<file path="src/rtl/wb_master_pkg.sv">
// Shared types and CTI encodings for the Wishbone burst master.
package wb_master_pkg;

  typedef enum logic [2:0] {
    IDLE  = 3'd0,
    FETCH = 3'd1,
    BEAT  = 3'd2,
    DONE  = 3'd3,
    ABORT = 3'd4
  } state_t;

  localparam logic [2:0] CTI_CLASSIC = 3'b000;
  localparam logic [2:0] CTI_INCR    = 3'b010;
  localparam logic [2:0] CTI_EOB     = 3'b111;

  // Single-beat bursts are classic cycles; otherwise the final beat carries end-of-burst.
  function automatic logic [2:0] beat_cti(input logic [2:0] beat, input logic [2:0] len);
    if (len == 3'd0) begin
      return CTI_CLASSIC;
    end else if (beat == len) begin
      return CTI_EOB;
    end else begin
      return CTI_INCR;
    end
  endfunction

endpackage

</file>
<file path="src/rtl/wb_beat_timer.sv">
// Per-beat ack watchdog: counts cycles a strobed beat waits for its ack.
module wb_beat_timer #(
  parameter int TIMEOUT = 256
) (
  input  logic clk,
  input  logic rst_n,
  input  logic clear,
  input  logic enable,
  output logic expire
);

  localparam int CW = $clog2(TIMEOUT);
  localparam logic [CW-1:0] LIMIT = CW'(TIMEOUT - 1);

  logic [CW-1:0] cnt;

  // Wait-cycle counter; saturates at the limit so expire stays asserted.
  always_ff @(posedge clk or negedge rst_n) begin
    if (!rst_n) begin
      cnt <= '0;
    end else if (clear) begin
      cnt <= '0;
    end else if (enable && (cnt != LIMIT)) begin
      cnt <= cnt + CW'(1);
    end else begin
      cnt <= cnt;
    end
  end

  assign expire = enable && (cnt == LIMIT);

endmodule

</file>
<file path="src/rtl/wb_burst_master.sv">
// Wishbone B3 burst master: accepts one command, issues up to 8 incrementing
// beats, streams write data in and read data out, aborts on ack timeout.
module wb_burst_master
  import wb_master_pkg::*;
#(
  parameter int DW      = 32,
  parameter int AW      = 26,
  parameter int TIMEOUT = 256
) (
  input  logic            sys_clk,
  input  logic            RESETN,
  input  logic            cmd_valid,
  output logic            cmd_ready,
  input  logic [AW-1:0]   cmd_addr,
  input  logic            cmd_we,
  input  logic [2:0]      cmd_len,
  input  logic [DW/8-1:0] cmd_sel,
  input  logic            wr_valid,
  output logic            wr_ready,
  input  logic [DW-1:0]   wr_data,
  output logic            rd_valid,
  output logic [DW-1:0]   rd_data,
  output logic            done,
  output logic            err,
  output logic            wb_cyc_o,
  output logic            wb_stb_o,
  output logic            wb_we_o,
  output logic [AW-1:0]   wb_addr_o,
  output logic [DW-1:0]   wb_dat_o,
  output logic [DW/8-1:0] wb_sel_o,
  output logic [2:0]      wb_cti_o,
  input  logic            wb_ack_i,
  input  logic [DW-1:0]   wb_dat_i
);

  localparam int SW = DW / 8;
  localparam logic [AW-1:0] STEP = AW'(SW);

  state_t          state, state_nx;
  logic [2:0]      len_q, len_nx;
  logic [2:0]      beat_cnt, beat_nx;
  logic            cyc_nx, stb_nx, we_nx;
  logic [AW-1:0]   addr_nx;
  logic [DW-1:0]   dat_nx, rd_data_nx;
  logic [SW-1:0]   sel_nx;
  logic [2:0]      cti_nx;
  logic            rd_valid_nx, done_nx, err_nx;
  logic            beat_ack, last_beat, expire;

  // Acks only count while a beat is strobed; stray acks elsewhere are ignored.
  assign beat_ack  = (state == BEAT) && wb_ack_i;
  assign last_beat = (beat_cnt == len_q);
  assign cmd_ready = (state == IDLE);
  assign wr_ready  = (state == FETCH) || (beat_ack && !last_beat && wb_we_o);

  wb_beat_timer #(.TIMEOUT(TIMEOUT)) u_timer (
    .clk    (sys_clk),
    .rst_n  (RESETN),
    .clear  ((state != BEAT) || wb_ack_i),
    .enable (state == BEAT),
    .expire (expire)
  );

  // Next-state and next registered-output values.
  always_comb begin
    state_nx    = state;
    len_nx      = len_q;
    beat_nx     = beat_cnt;
    cyc_nx      = wb_cyc_o;
    stb_nx      = wb_stb_o;
    we_nx       = wb_we_o;
    addr_nx     = wb_addr_o;
    dat_nx      = wb_dat_o;
    sel_nx      = wb_sel_o;
    cti_nx      = wb_cti_o;
    rd_data_nx  = rd_data;
    rd_valid_nx = 1'b0;
    done_nx     = 1'b0;
    err_nx      = 1'b0;
    case (state)
      IDLE: begin
        if (cmd_valid) begin
          len_nx  = cmd_len;
          beat_nx = 3'd0;
          addr_nx = cmd_addr;
          sel_nx  = cmd_sel;
          we_nx   = cmd_we;
          cti_nx  = beat_cti(3'd0, cmd_len);
          cyc_nx  = 1'b1;
          if (cmd_we) begin
            state_nx = FETCH;
            stb_nx   = 1'b0;
          end else begin
            state_nx = BEAT;
            stb_nx   = 1'b1;
          end
        end else begin
          state_nx = IDLE;
        end
      end
      FETCH: begin
        if (wr_valid) begin
          dat_nx   = wr_data;
          stb_nx   = 1'b1;
          state_nx = BEAT;
        end else begin
          state_nx = FETCH;
        end
      end
      BEAT: begin
        // An ack arriving on the expiry cycle still completes the beat.
        if (wb_ack_i) begin
          if (!wb_we_o) begin
            rd_data_nx  = wb_dat_i;
            rd_valid_nx = 1'b1;
          end else begin
            rd_valid_nx = 1'b0;
          end
          if (last_beat) begin
            state_nx = DONE;
            cyc_nx   = 1'b0;
            stb_nx   = 1'b0;
            done_nx  = 1'b1;
          end else begin
            addr_nx = wb_addr_o + STEP;
            beat_nx = beat_cnt + 3'd1;
            cti_nx  = beat_cti(beat_cnt + 3'd1, len_q);
            if (!wb_we_o) begin
              state_nx = BEAT;
            end else if (wr_valid) begin
              dat_nx   = wr_data;
              state_nx = BEAT;
            end else begin
              stb_nx   = 1'b0;
              state_nx = FETCH;
            end
          end
        end else if (expire) begin
          state_nx = ABORT;
          cyc_nx   = 1'b0;
          stb_nx   = 1'b0;
          err_nx   = 1'b1;
        end else begin
          state_nx = BEAT;
        end
      end
      DONE:    state_nx = IDLE;
      ABORT:   state_nx = IDLE;
      default: begin
        state_nx = IDLE;
        cyc_nx   = 1'b0;
        stb_nx   = 1'b0;
      end
    endcase
  end

  // State, burst bookkeeping and all registered outputs.
  always_ff @(posedge sys_clk or negedge RESETN) begin
    if (!RESETN) begin
      state     <= IDLE;
      len_q     <= 3'd0;
      beat_cnt  <= 3'd0;
      wb_cyc_o  <= 1'b0;
      wb_stb_o  <= 1'b0;
      wb_we_o   <= 1'b0;
      wb_addr_o <= '0;
      wb_dat_o  <= '0;
      wb_sel_o  <= '0;
      wb_cti_o  <= 3'b000;
      rd_data   <= '0;
      rd_valid  <= 1'b0;
      done      <= 1'b0;
      err       <= 1'b0;
    end else begin
      state     <= state_nx;
      len_q     <= len_nx;
      beat_cnt  <= beat_nx;
      wb_cyc_o  <= cyc_nx;
      wb_stb_o  <= stb_nx;
      wb_we_o   <= we_nx;
      wb_addr_o <= addr_nx;
      wb_dat_o  <= dat_nx;
      wb_sel_o  <= sel_nx;
      wb_cti_o  <= cti_nx;
      rd_data   <= rd_data_nx;
      rd_valid  <= rd_valid_nx;
      done      <= done_nx;
      err       <= err_nx;
    end
  end

endmodule
</file>
<file path="config.mk">
export PLATFORM = ihp-sg13g2
export DESIGN_NAME = wb_burst_master
export DESIGN_NICKNAME = d
export VERILOG_FILES = /design/src/rtl/wb_master_pkg.sv /design/src/rtl/wb_beat_timer.sv /design/src/rtl/wb_burst_master.sv
export SDC_FILE = /design/constraint.sdc
export NUM_CORES = 1
export LEC_CHECK = 0
export ABC_CLOCK_PERIOD_IN_PS = 2400
export BUFFER_PORTS_ARGS = -buffer_cell sg13g2_buf_2
export CORE_UTILIZATION = 30
export CTS_CLUSTER_DIAMETER = 50
export CTS_CLUSTER_SIZE = 6
export DETAILED_ROUTE_END_ITERATION = 12
export GPL_TIMING_DRIVEN = 0
export HOLD_SLACK_MARGIN = 0.05
export MAX_ROUTING_LAYER = Metal4
export PLACE_DENSITY_LB_ADDON = 0.25
export SLEW_MARGIN = 10
export SYNTH_ARGS = -nofsm -noshare
export SYNTH_HDL_FRONTEND = slang
export SYNTH_HIERARCHICAL = 1
export SYNTH_SLANG_ARGS = --single-unit
</file>
<file path="constraint.sdc">
create_clock -name sys_clk -period 2.4 [get_ports sys_clk]
set_clock_uncertainty 0.2 [all_clocks]
set_input_delay 0.36 -clock sys_clk [delete_from_list [all_inputs] [get_ports sys_clk]]
set_output_delay 0.36 -clock sys_clk [all_outputs]
set_load 0.1 [all_outputs]
</file>
==> out/results.ini, run 1 <==
[synthesis]
synthesis.area_sq_um=10210
synth.avg_cell_area_sq_um=20.67
synth_area_leaders=dfrbpq_1 57%, mux2_1 13%, o21ai_1 4.2%, a21oi_1 2.8%, buf_8 2.3%
yosysWarningCount=4
yosys.area.top_type=dfrbpq_1
ys_seq_area_share_pct=56.60
netlist.area_leader.share_pct=56.60
ys_types=37
synth-seq-cells=118
yosys_most_used_dff=dfrbpq_1
syn_inst=494
synth.net_count=597

[final_layout]
nets=995
final_cells=900
fillCellCount=1896
ff_latch_area_sq_um=5784
drive_above_1_share_pct=33.78
multi_input_area_sq_um=3772
antenna-diode-count=0
syn_to_final_growth_pct=52.11
final_util_pct=46.57

[setup_path]
reg2regPathDepth=15
required_ns=2.45
critPathMaxFanout=8
endpoint_kind=flop
reg2reg_setup_slack_ns=0.29
cp.arrival_ns=2.16
path_class=reg -> reg
startpoint_type=flop
regToRegEndpoint=wb_stb_o
timing.rr.start=err

[placed_design]
hpwlAfterDp_microns=21190
dp_slack_ns=-0.1139
numPlacedInstances=745
gp_congestion=0.6619
port_buffers=207

[hold_path]
hold_depth=3
hold_class=in -> reg
hold_start=cmd_addr[3]
min_to=wb_addr_o[3]

[sta]
relSlewSlack_pct=86.68
hold_viol=0
slew_viol_final=0
max_freq_mhz=474.0
min_period_over_period_pct=87.90
worst_slack_ns=0.2903
drv_fanout=1
fin_crit_ns=2.110
worst_pin_slew_ns=0.3340
finalSetupViolations=0
rsz0062_at_grt=false

[clock_tree]
clock_sinks=118
cts_buffers=49
cts.reportedPaths.clkPinSlew_ns=0.02
clk_path_buf_depth=3
cts_root_buf=buf_8
cts_tree=built
insertion_delay_ns=0.38
h-tree-depth=5

[run]
cap_violations=0

[route]
metal3_length_microns=13180
metal4_length_microns=402
wire_per_inst_microns=32.47
routed_wl_microns=29220
num_vias=5260
drc_errors=0
metal2_length_microns=15640
drt-initial-drc-count=223
vias_per_cell=5.844
drtPass1Iterations=4
dr.max_layer_used=Metal4
ant_nets=0

[floorplanning]
fp.dieW_microns=219.5
io_pins=208
die_area_sq_um=48180
num_rows=48
n_tap_cell=0
start_util_pct=30.62
core_sq_um=33360
die_h_microns=219.5

[global_routing]
grt_pass1_vias=5691
grt_usage_pct=10.97
grt_pass1_wl_microns=43370
gr-total-overflow=0
grt_max_degree=17
antenna_found_initial=0

[run_status]
violations=max-fanout violations
outcome=complete, but fails checks

[power]
max-vdd-ir-drop_mv=7.775
p_leak_nw=1264
pwr_density_cell_nw_per_um2=828.4

[stage by stage]
step / instance area (sq um) / setup TNS, ns / power (W) / hold slack, ns
floorplan: 10220 / 0 / 0.008612 / 0.08662
global placement: 12090 / 0 / 0.009804 / 0.09596
detailed placement: 12410 / -0.2090 / 0.009943 / 0.1040
CTS: 15530 / 0 / 0.01286 / 0.05038
global route: 15530 / 0 / 0.01333 / 0.08554
finish: 15530 / 0 / 0.01287 / 0.06755
[flip-flops by register name (all words and copies together), names as in the netlist]
name         count
rd_data         32
len_q            3
wb_cyc_o         1
wb_stb_o         1
wb_dat_o        32
done             1
wb_sel_o         4
wb_addr_o       26
u_timer/cnt      8
beat_cnt         3
err              1
state            2
rd_valid         1
wb_cti_o         2
wb_we_o          1
[critical path: stages, from the launching register on]
cell and delay [ns]:
dfrbpq_2 0.18, buf_4 0.09, nor2_2 0.10, nand2_2 0.08, inv_2 0.04, buf_2 0.15
buf_2 0.17, buf_2 0.16, and4_1 0.20, buf_8 0.09, and3_1 0.15, o21ai_1 0.07
o21ai_1 0.05, a22oi_1 0.11, a21oi_1 0.11, o21ai_1 0.07
[per-layer routing]
| layer | vias up | GRT usage [%] |
|---|---|---|
| Metal1 | 2666 | - |
| Metal2 | 2506 | 19.67 |
| Metal3 | 88 | 12.69 |
| Metal4 | 0 | 0.07303 |
| Metal5 | - | - |
[how the worst max path moves through the flow]
stage	start	end	cells past startpoint	slack [ns]
detailed placement	err	wb_stb_o	16	-0.11
finish	err	wb_stb_o	15	0.29
floorplan	err	wb_dat_o[0]	7	0.01
global placement	RESETN	rd_data[0]	1	0.09
global route	state[0]	wb_cyc_o	14	0.08
CTS	err	wb_cyc_o	16	0.04
[synth_stat cells (5+ instances only)]
library cell / count
dfrbpq_1: 118
mux2_1: 74
o21ai_1: 47
a21oi_1: 32
nand2_1: 24
inv_1: 22
nand3_1: 16
nand4_1: 15
a22oi_1: 14
nand2b_1: 12
nor3_1: 12
nor2_1: 11
buf_2: 10
buf_8: 10
and2_1: 9
or2_1: 7
buf_4: 6
and3_1: 5
nor2b_1: 5
[final cells by class]
class / instances / share of cell area, %
clock buffer: 49 / 9.682
multi-input combinational: 321 / 24.28
sequential: 118 / 37.23
timing repair buffer: 347 / 24.20
clock inverter: 10 / 0.3504
inverter: 23 / 0.8176
buffer: 32 / 3.434
[where the power goes]
part | internal, W | switching [W]
Sequential | 0.00389 | 0.000399
Combinational | 0.00160 | 0.00417
Clock | 0.00199 | 0.000821
Total | 0.00748 | 0.00539
[cell families (layout without fill, tap and decap cells)]
logic type	Yosys count	in the layout	synth area share [%]
DFF	118	118	56.60
xor gates and xnor gates	3	3	0.4264
muxes	77	77	13.73
AOI/OAI and AO/OA	97	97	9.020
and+or+nand+nor	144	144	13.75
buffers and inverters	55	461	6.467
[timing repair]
item / CTS / global route
endpoints found under the setup margin: 2 / 3
resized for setup: 2 / 0
hold buffers: 95 / 0
setup buffers: 0 / 2
pin swaps: 0 / 1
hold endpoints to repair: 97 / 0
[cell usage in the layout, fill, tap and decap left out, types with 3 or more instances in the layout]
master,synthesis,final
dlygate4sd3_1,0,95
nand2b_1,12,12
nor2b_1,5,5
or3_1,3,3
buf_1,4,47
nor4_1,3,3
a21o_1,3,3
a22oi_1,14,14
mux2_1,74,74
dfrbpq_1,118,116
and3_1,5,5
nor2_1,11,11
mux2_2,3,3
nand2_1,24,24
and4_1,4,4
buf_2,10,219
a21oi_1,32,32
nor3_1,12,12
nand4_1,15,15
inv_1,22,32
and2_1,9,9
or2_1,7,7
xnor2_1,3,3
buf_4,6,6
nand3b_1,4,4
o21ai_1,47,47
buf_8,10,43
nand3_1,16,16
buf_16,2,18
nand2_2,3,3
(Power assumes the default switching activity.)
==> inputs of run 2 (changes only) <==
--- a/config.mk
+++ b/config.mk
@@ -5,6 +5,7 @@
 export SDC_FILE = /design/constraint.sdc
 export NUM_CORES = 1
 export LEC_CHECK = 0
+export ABC_AREA = 1
 export ABC_CLOCK_PERIOD_IN_PS = 2400
 export BUFFER_PORTS_ARGS = -buffer_cell sg13g2_buf_2
 export CORE_UTILIZATION = 30
@@ -13,7 +14,6 @@
 export DETAILED_ROUTE_END_ITERATION = 12
 export GPL_TIMING_DRIVEN = 0
 export HOLD_SLACK_MARGIN = 0.05
-export MAX_ROUTING_LAYER = Metal4
 export PLACE_DENSITY_LB_ADDON = 0.25
 export SLEW_MARGIN = 10
 export SYNTH_ARGS = -nofsm -noshare
==> out/results.ini, run 2 <==
[route]
wire_per_inst_microns=30.95  ; -4.7%
routed_wl_microns=27550  ; -5.7%
num_vias=5096  ; -3.1%
drtPass1Iterations=4  ; unchanged
ant_nets=0  ; unchanged
drc_errors=0  ; unchanged
vias_per_cell=5.726  ; -2.0%
drt-initial-drc-count=217  ; -2.7%

[setup_path]
worstSetupEndpoint=wb_stb_o
crit_path_start=state[1]
cp.arrival_ns=2.27  ; +0.11 ns
startpoint_type=flop
slowest_stage=buf_1
regToRegEndpoint=wb_stb_o
required_ns=2.44  ; about the same
cpMostUsedCell=buf_1
critPathBufInv=7  ; +1
path_class=reg -> reg
critical_path.cell_chain=inv_1 -> nor3_2 -> buf_8 -> buf_1 -> buf_1 -> buf_1 -> buf_1 -> nand2_1 -> nor2_1 -> nor2_1 -> inv_1 -> nand2_1 -> a21oi_1 -> a21oi_1 -> a21oi_1
reg2reg_setup_slack_ns=0.17  ; -0.12 ns
endpoint_kind=flop
reg2regPathDepth=15  ; unchanged
critPathMaxFanout=8  ; unchanged
timing.rr.start=state[1]
cp.depth=15  ; unchanged
cpPeakStageDelay_ns=0.22  ; +0.02 ns
crit_family=buffers and inverters

[placed_design]
dp_slack_ns=0.2723  ; +0.3862 ns
gp_congestion=0.5309  ; -20%
hpwlAfterDp_microns=19710  ; -7.0%
port_buffers=207  ; unchanged

[final_layout]
reg_top3=rd_data (32), wb_dat_o (32), wb_addr_o (26)
syn_to_final_growth_pct=54.12
final_cell_mix=211 x buf_2, 117 x dfrbpq_1, 89 x dlygate4sd3_1
nets=984  ; -1.1%
final_common_cell=buf_2
drive_above_1_share_pct=31.80  ; -2.0 points
antenna-diode-count=0  ; unchanged

[sta]
max_freq_mhz=448.1  ; -5.5%
slew_viol_final=0  ; unchanged
worst_pin_slew_ns=0.3706  ; +0.03660 ns
hold_viol=0  ; unchanged
relSlewSlack_pct=85.22  ; -1.5 points
rsz0062_at_grt=false
worst_slack_ns=0.1683  ; -0.1220 ns
drv_fanout=1  ; unchanged
min_period_over_period_pct=92.99  ; +5.1 points
tns_ns=0  ; unchanged
finalSetupViolations=0  ; unchanged
fin_crit_ns=2.232  ; +0.1220 ns

[floorplanning]
start_util_pct=30.45  ; -0.17 points
die_area_sq_um=46190  ; -4.1%
io_pins=208  ; unchanged
num_rows=47  ; -2.1%
fp.dieW_microns=214.9  ; -2.1%
core_sq_um=31890  ; -4.4%
n_tap_cell=0  ; unchanged
die_h_microns=214.9  ; -2.1%

[synthesis]
synth.avg_cell_area_sq_um=19.62  ; -5.1%
syn_inst=495  ; +0.20%
synth_area_leaders=dfrbpq_1 60%, mux2_1 14%, a21oi_1 3.5%, o21ai_1 3.5%, inv_1 3.3%
ys_seq_area_share_pct=59.52  ; +2.9 points
synth_common_cells=118 x dfrbpq_1, 73 x mux2_1, 58 x inv_1
synth_most_common_cell=dfrbpq_1
synthesis.area_sq_um=9712  ; -4.9%
netlist.area_leader.share_pct=59.52  ; +2.9 points
yosysWarningCount=4  ; unchanged
synth-seq-cells=118  ; unchanged
yosys_most_used_dff=dfrbpq_1
ys_types=24  ; -35%
synth.net_count=598  ; +0.17%
yosys.area.top_type=dfrbpq_1

[run_status]
violations=max-fanout violations
outcome=complete, but fails checks

[clock_tree]
insertion_delay_ns=0.37  ; about the same
cts.reportedPaths.clkPinSlew_ns=0.03  ; about the same
cts_buffers=49  ; unchanged
clk_path_buf_depth=3  ; unchanged
cts_root_buf=buf_8
clock_sinks=118  ; unchanged
cts_tree=built
h-tree-depth=5  ; unchanged

[global_routing]
grt_pass1_wl_microns=40270  ; -7.2%
grt_usage_pct=7.786  ; -3.2 points
grt_max_degree=17  ; unchanged
gr-total-overflow=0  ; unchanged
antenna_found_initial=0  ; unchanged
grt_pass1_vias=5441  ; -4.4%

[power]
pwr_density_cell_nw_per_um2=840.1  ; +1.4%
max-vdd-ir-drop_mv=12.41  ; +60%
p_leak_nw=1209  ; -4.4%
p_total_w=0.01258  ; -2.3%

[run]
cap_violations=0  ; unchanged

[hold_path]
hold_class=in -> reg

-- run 2: changes by cell type after synthesis, moves of 8 or more --
cell	delta
nand2b_1	-8
nand2_1	+18
and2_1	-9
o21ai_1	-10
inv_1	+36
nor2_1	+13
-- run 2: what timing repair did --
| action | in CTS | in global routing |
|---|---|---|
| hold endpoints to repair | 90 | 0 |
| hold buffers | 89 | 0 |
| resized for setup | 0 | 0 |
| setup buffers | 0 | 0 |
-- run 2: cell type report --
type                            instances  area [sq um]
Inverter                               58         328.4
Fill cell                            1745         16920
Sequential cell                       118          5782
Clock buffer                           50          1511
Multi-Input combinational cell        297          3406
Buffer                                 22         272.2
Clock inverter                         10         54.43
Timing Repair Buffer                  335          3614
-- run 2: worst min-delay path by stage --
stage | start | end | slack (ns) | cells after the start
4_1_cts | cmd_addr[4] | wb_addr_o[4] | 0.05 | 4
5_1_grt | cmd_addr[4] | wb_addr_o[4] | 0.06 | 4
3_5_place_dp | wb_stb_o | wb_stb_o | 0.09 | 2
3_3_place_gp | wb_stb_o | wb_stb_o | 0.08 | 2
6_report | cmd_addr[4] | wb_addr_o[4] | 0.07 | 4
2_1_floorplan | u_timer/cnt[6] | u_timer/cnt[6] | 0.08 | 2
-- run 2: metrics by stage --
stage                     instance area (sq um)  utilization, %  cells  hold slack [ns]
final                                     14970           46.93    890          0.06597
after global routing                      14970           46.93    890          0.05881
after CTS                                 14970           46.93    890          0.05206
after detailed placement                  11950           37.47    741          0.08637
after global placement                    11670           36.58    702          0.07969
after floorplan                            9789               -    495          0.08351
-- run 2: report_power, final --
group / total [W] / switching (W) / internal, W
Clock: 0.00280 / 0.000809 / 0.00199
Combinational: 0.00550 / 0.00411 / 0.00138
Sequential: 0.00428 / 0.000366 / 0.00391
-- run 2: metal layers --
| metal | global-route usage, % | vias up | wire, microns |
|---|---|---|---|
| Metal1 | - | 2570 | - |
| Metal2 | 18.27 | 2417 | 13810 |
| Metal3 | 13.27 | 107 | 13140 |
| Metal4 | 0.05727 | 2 | 600 |
| Metal5 | 0 | - | 2 |
-- run 2: logic make-up after synthesis --
kind of cell,after synthesis,share of synthesized area [%]
AOI/OAI and AO/OA,90,8.852
and+or+nand+nor,125,11.04
DFF,118,59.52
muxes,73,13.64
xor gates and xnor gates,9,1.345
buffers and inverters,80,5.604
-- run 2: worst reg2reg max path, delay by kind of cell (launching register included) --
kind,cells,stage delay (ns)
AO/OA/AOI/OAI,3,0.27
flip-flops,1,0.19
AND/OR/NAND/NOR,5,0.56
buffers and inverters,7,0.88
==> inputs of run 3 (changes only) <==
--- a/config.mk
+++ b/config.mk
@@ -9,6 +9,7 @@
 export ABC_CLOCK_PERIOD_IN_PS = 2400
 export BUFFER_PORTS_ARGS = -buffer_cell sg13g2_buf_2
 export CORE_UTILIZATION = 30
+export CTS_BUF_LIST = sg13g2_buf_8 sg13g2_buf_16
 export CTS_CLUSTER_DIAMETER = 50
 export CTS_CLUSTER_SIZE = 6
 export DETAILED_ROUTE_END_ITERATION = 12
==> out/results.ini, run 3 (same netlist as run 2, synthesis figures left out) <==
[run]
cap_violations=0  ; unchanged

[route]
num_vias=5096  ; unchanged
ant_nets=0  ; unchanged
metal2_length_microns=13810  ; about the same
wire_per_inst_microns=30.95  ; about the same
drt-initial-drc-count=218  ; +0.46%
routed_wl_microns=27550  ; about the same
dr.max_layer_used=Metal5
metal3_length_microns=13140  ; unchanged
metal4_length_microns=600  ; unchanged
drc_errors=0  ; unchanged
drtPass1Iterations=4  ; unchanged
vias_per_cell=5.726  ; unchanged

[setup_path]
cp.arrival_ns=2.27  ; about the same
required_ns=2.44  ; about the same
endpoint_kind=flop
cpMostUsedCell=buf_1
path_class=reg -> reg
slowest_stage=buf_1
cpPeakStageDelay_ns=0.22  ; about the same
critPathMaxFanout=8  ; unchanged
critPathBufInv=7  ; unchanged
critical_path.cell_chain=inv_1 -> nor3_2 -> buf_8 -> buf_1 -> buf_1 -> buf_1 -> buf_1 -> nand2_1 -> nor2_1 -> nor2_1 -> inv_1 -> nand2_1 -> a21oi_1 -> a21oi_1 -> a21oi_1
crit_family=buffers and inverters
startpoint_type=flop

[floorplanning]
start_util_pct=30.45  ; unchanged
num_rows=47  ; unchanged
core_sq_um=31890  ; unchanged
io_pins=208  ; unchanged
n_tap_cell=0  ; unchanged
die_h_microns=214.9  ; unchanged
die_area_sq_um=46190  ; unchanged
fp.dieW_microns=214.9  ; unchanged

[clock_tree]
clock_sinks=118  ; unchanged
cts.reportedPaths.clkPinSlew_ns=0.03  ; about the same
h-tree-depth=5  ; unchanged
cts_root_buf=buf_8
cts_buffers=49  ; unchanged
cts_tree=built
post_cts_resized=0  ; unchanged
clk_path_buf_depth=3  ; unchanged
insertion_delay_ns=0.37  ; about the same

[sta]
finalSetupViolations=0  ; unchanged
min_period_over_period_pct=92.99  ; about the same
slew_viol_final=0  ; unchanged
fin_crit_ns=2.232  ; +0.00002500 ns
tns_ns=0  ; unchanged
relSlewSlack_pct=85.22  ; unchanged
max_freq_mhz=448.1  ; about the same
worst_pin_slew_ns=0.3706  ; unchanged
drv_fanout=1  ; unchanged
hold_viol=0  ; unchanged
worst_slack_ns=0.1683  ; -0.00002500 ns
rsz0062_at_grt=false

[final_layout]
drive_above_1_share_pct=31.80  ; unchanged
final_common_cell=buf_2
antenna-diode-count=0  ; unchanged
final_cell_mix=211 x buf_2, 117 x dfrbpq_1, 89 x dlygate4sd3_1
syn_to_final_growth_pct=54.10  ; about the same
nets=984  ; unchanged
reg_top3=rd_data (32), wb_dat_o (32), wb_addr_o (26)
fillCellCount=1745  ; unchanged

[placed_design]
gp_congestion=0.5309  ; unchanged
port_buffers=207  ; unchanged
hpwlAfterDp_microns=19710  ; unchanged
dp_slack_ns=0.2723  ; unchanged

[power]
p_leak_nw=1209  ; about the same
max-vdd-ir-drop_mv=12.41  ; unchanged
pwr_density_cell_nw_per_um2=840.0  ; about the same

[global_routing]
grt_pass1_vias=5441  ; unchanged
grt_usage_pct=7.786  ; unchanged
gr-total-overflow=0  ; unchanged
grt_pass1_wl_microns=40270  ; unchanged
grt_max_degree=17  ; unchanged
antenna_found_initial=0  ; unchanged

[hold_path]
hold_class=in -> reg

[run_status]
violations=max-fanout violations
outcome=complete, but fails checks

==> run 3: area by class of cell <==
class / instances / area, sq um / share of cell area [%]
clock buffer: 49 / 1504 / 10.05
inverter: 58 / 328.4 / 2.194
multi-input combinational: 297 / 3406 / 22.75
sequential: 118 / 5782 / 38.63
timing repair buffer: 335 / 3614 / 24.15
buffer: 22 / 272.2 / 1.818
clock inverter: 11 / 59.88 / 0.4000
==> run 3: worst paths after layout <==
path                       cells after the start   startpoint           end  slack, ns
setup / recovery                              15     state[1]      wb_stb_o       0.17
hold / removal                                 4  cmd_addr[4]  wb_addr_o[4]       0.07
setup reg to reg                              15     state[1]      wb_stb_o       0.17
hold reg to reg                                2     wb_stb_o      wb_stb_o       0.09
max in group asynchronous                      5       RESETN  wb_addr_o[5]       0.95
min in group asynchronous                      2       RESETN  wb_dat_o[24]       0.16
==> run 3: worst min-delay path, delay by kind of cell <==
| kind | cells | cell delay [ns] |
|---|---|---|
| AND/OR/NAND/NOR | 1 | 0.07 |
| AO/OA/AOI/OAI | 2 | 0.11 |
| buffers and inverters | 1 | 0.06 |
==> run 3: metrics by stage <==
step	total power, W	util (%)	hold slack (ns)	std cells	instance area (sq um)
floorplan	0.008400	-	0.08351	495	9789
global placement	0.009545	36.58	0.07969	702	11670
detailed placement	0.009665	37.47	0.08637	741	11950
CTS	0.01257	46.93	0.05206	890	14970
global route	0.01301	46.93	0.05881	890	14970
finish	0.01257	46.93	0.06597	890	14970
==> run 3: per-layer routing <==
layer / GRT usage, % / up-vias
Metal3: 13.27 / 107
Metal2: 18.27 / 2417
Metal5: 0 / -
Metal4: 0.05727 / 2
Metal1: - / 2570
==> run 3: where the power goes <==
group	internal, W	switching, W
sequential	0.00391	0.000366
clock	0.00199	0.000809
combinational	0.00138	0.00411
==> run 3: timing repair <==
item                                   4_1_cts  5_1_grt
setup buffers                                0        0
endpoints found under the hold margin       90        0
hold buffers                                89        0
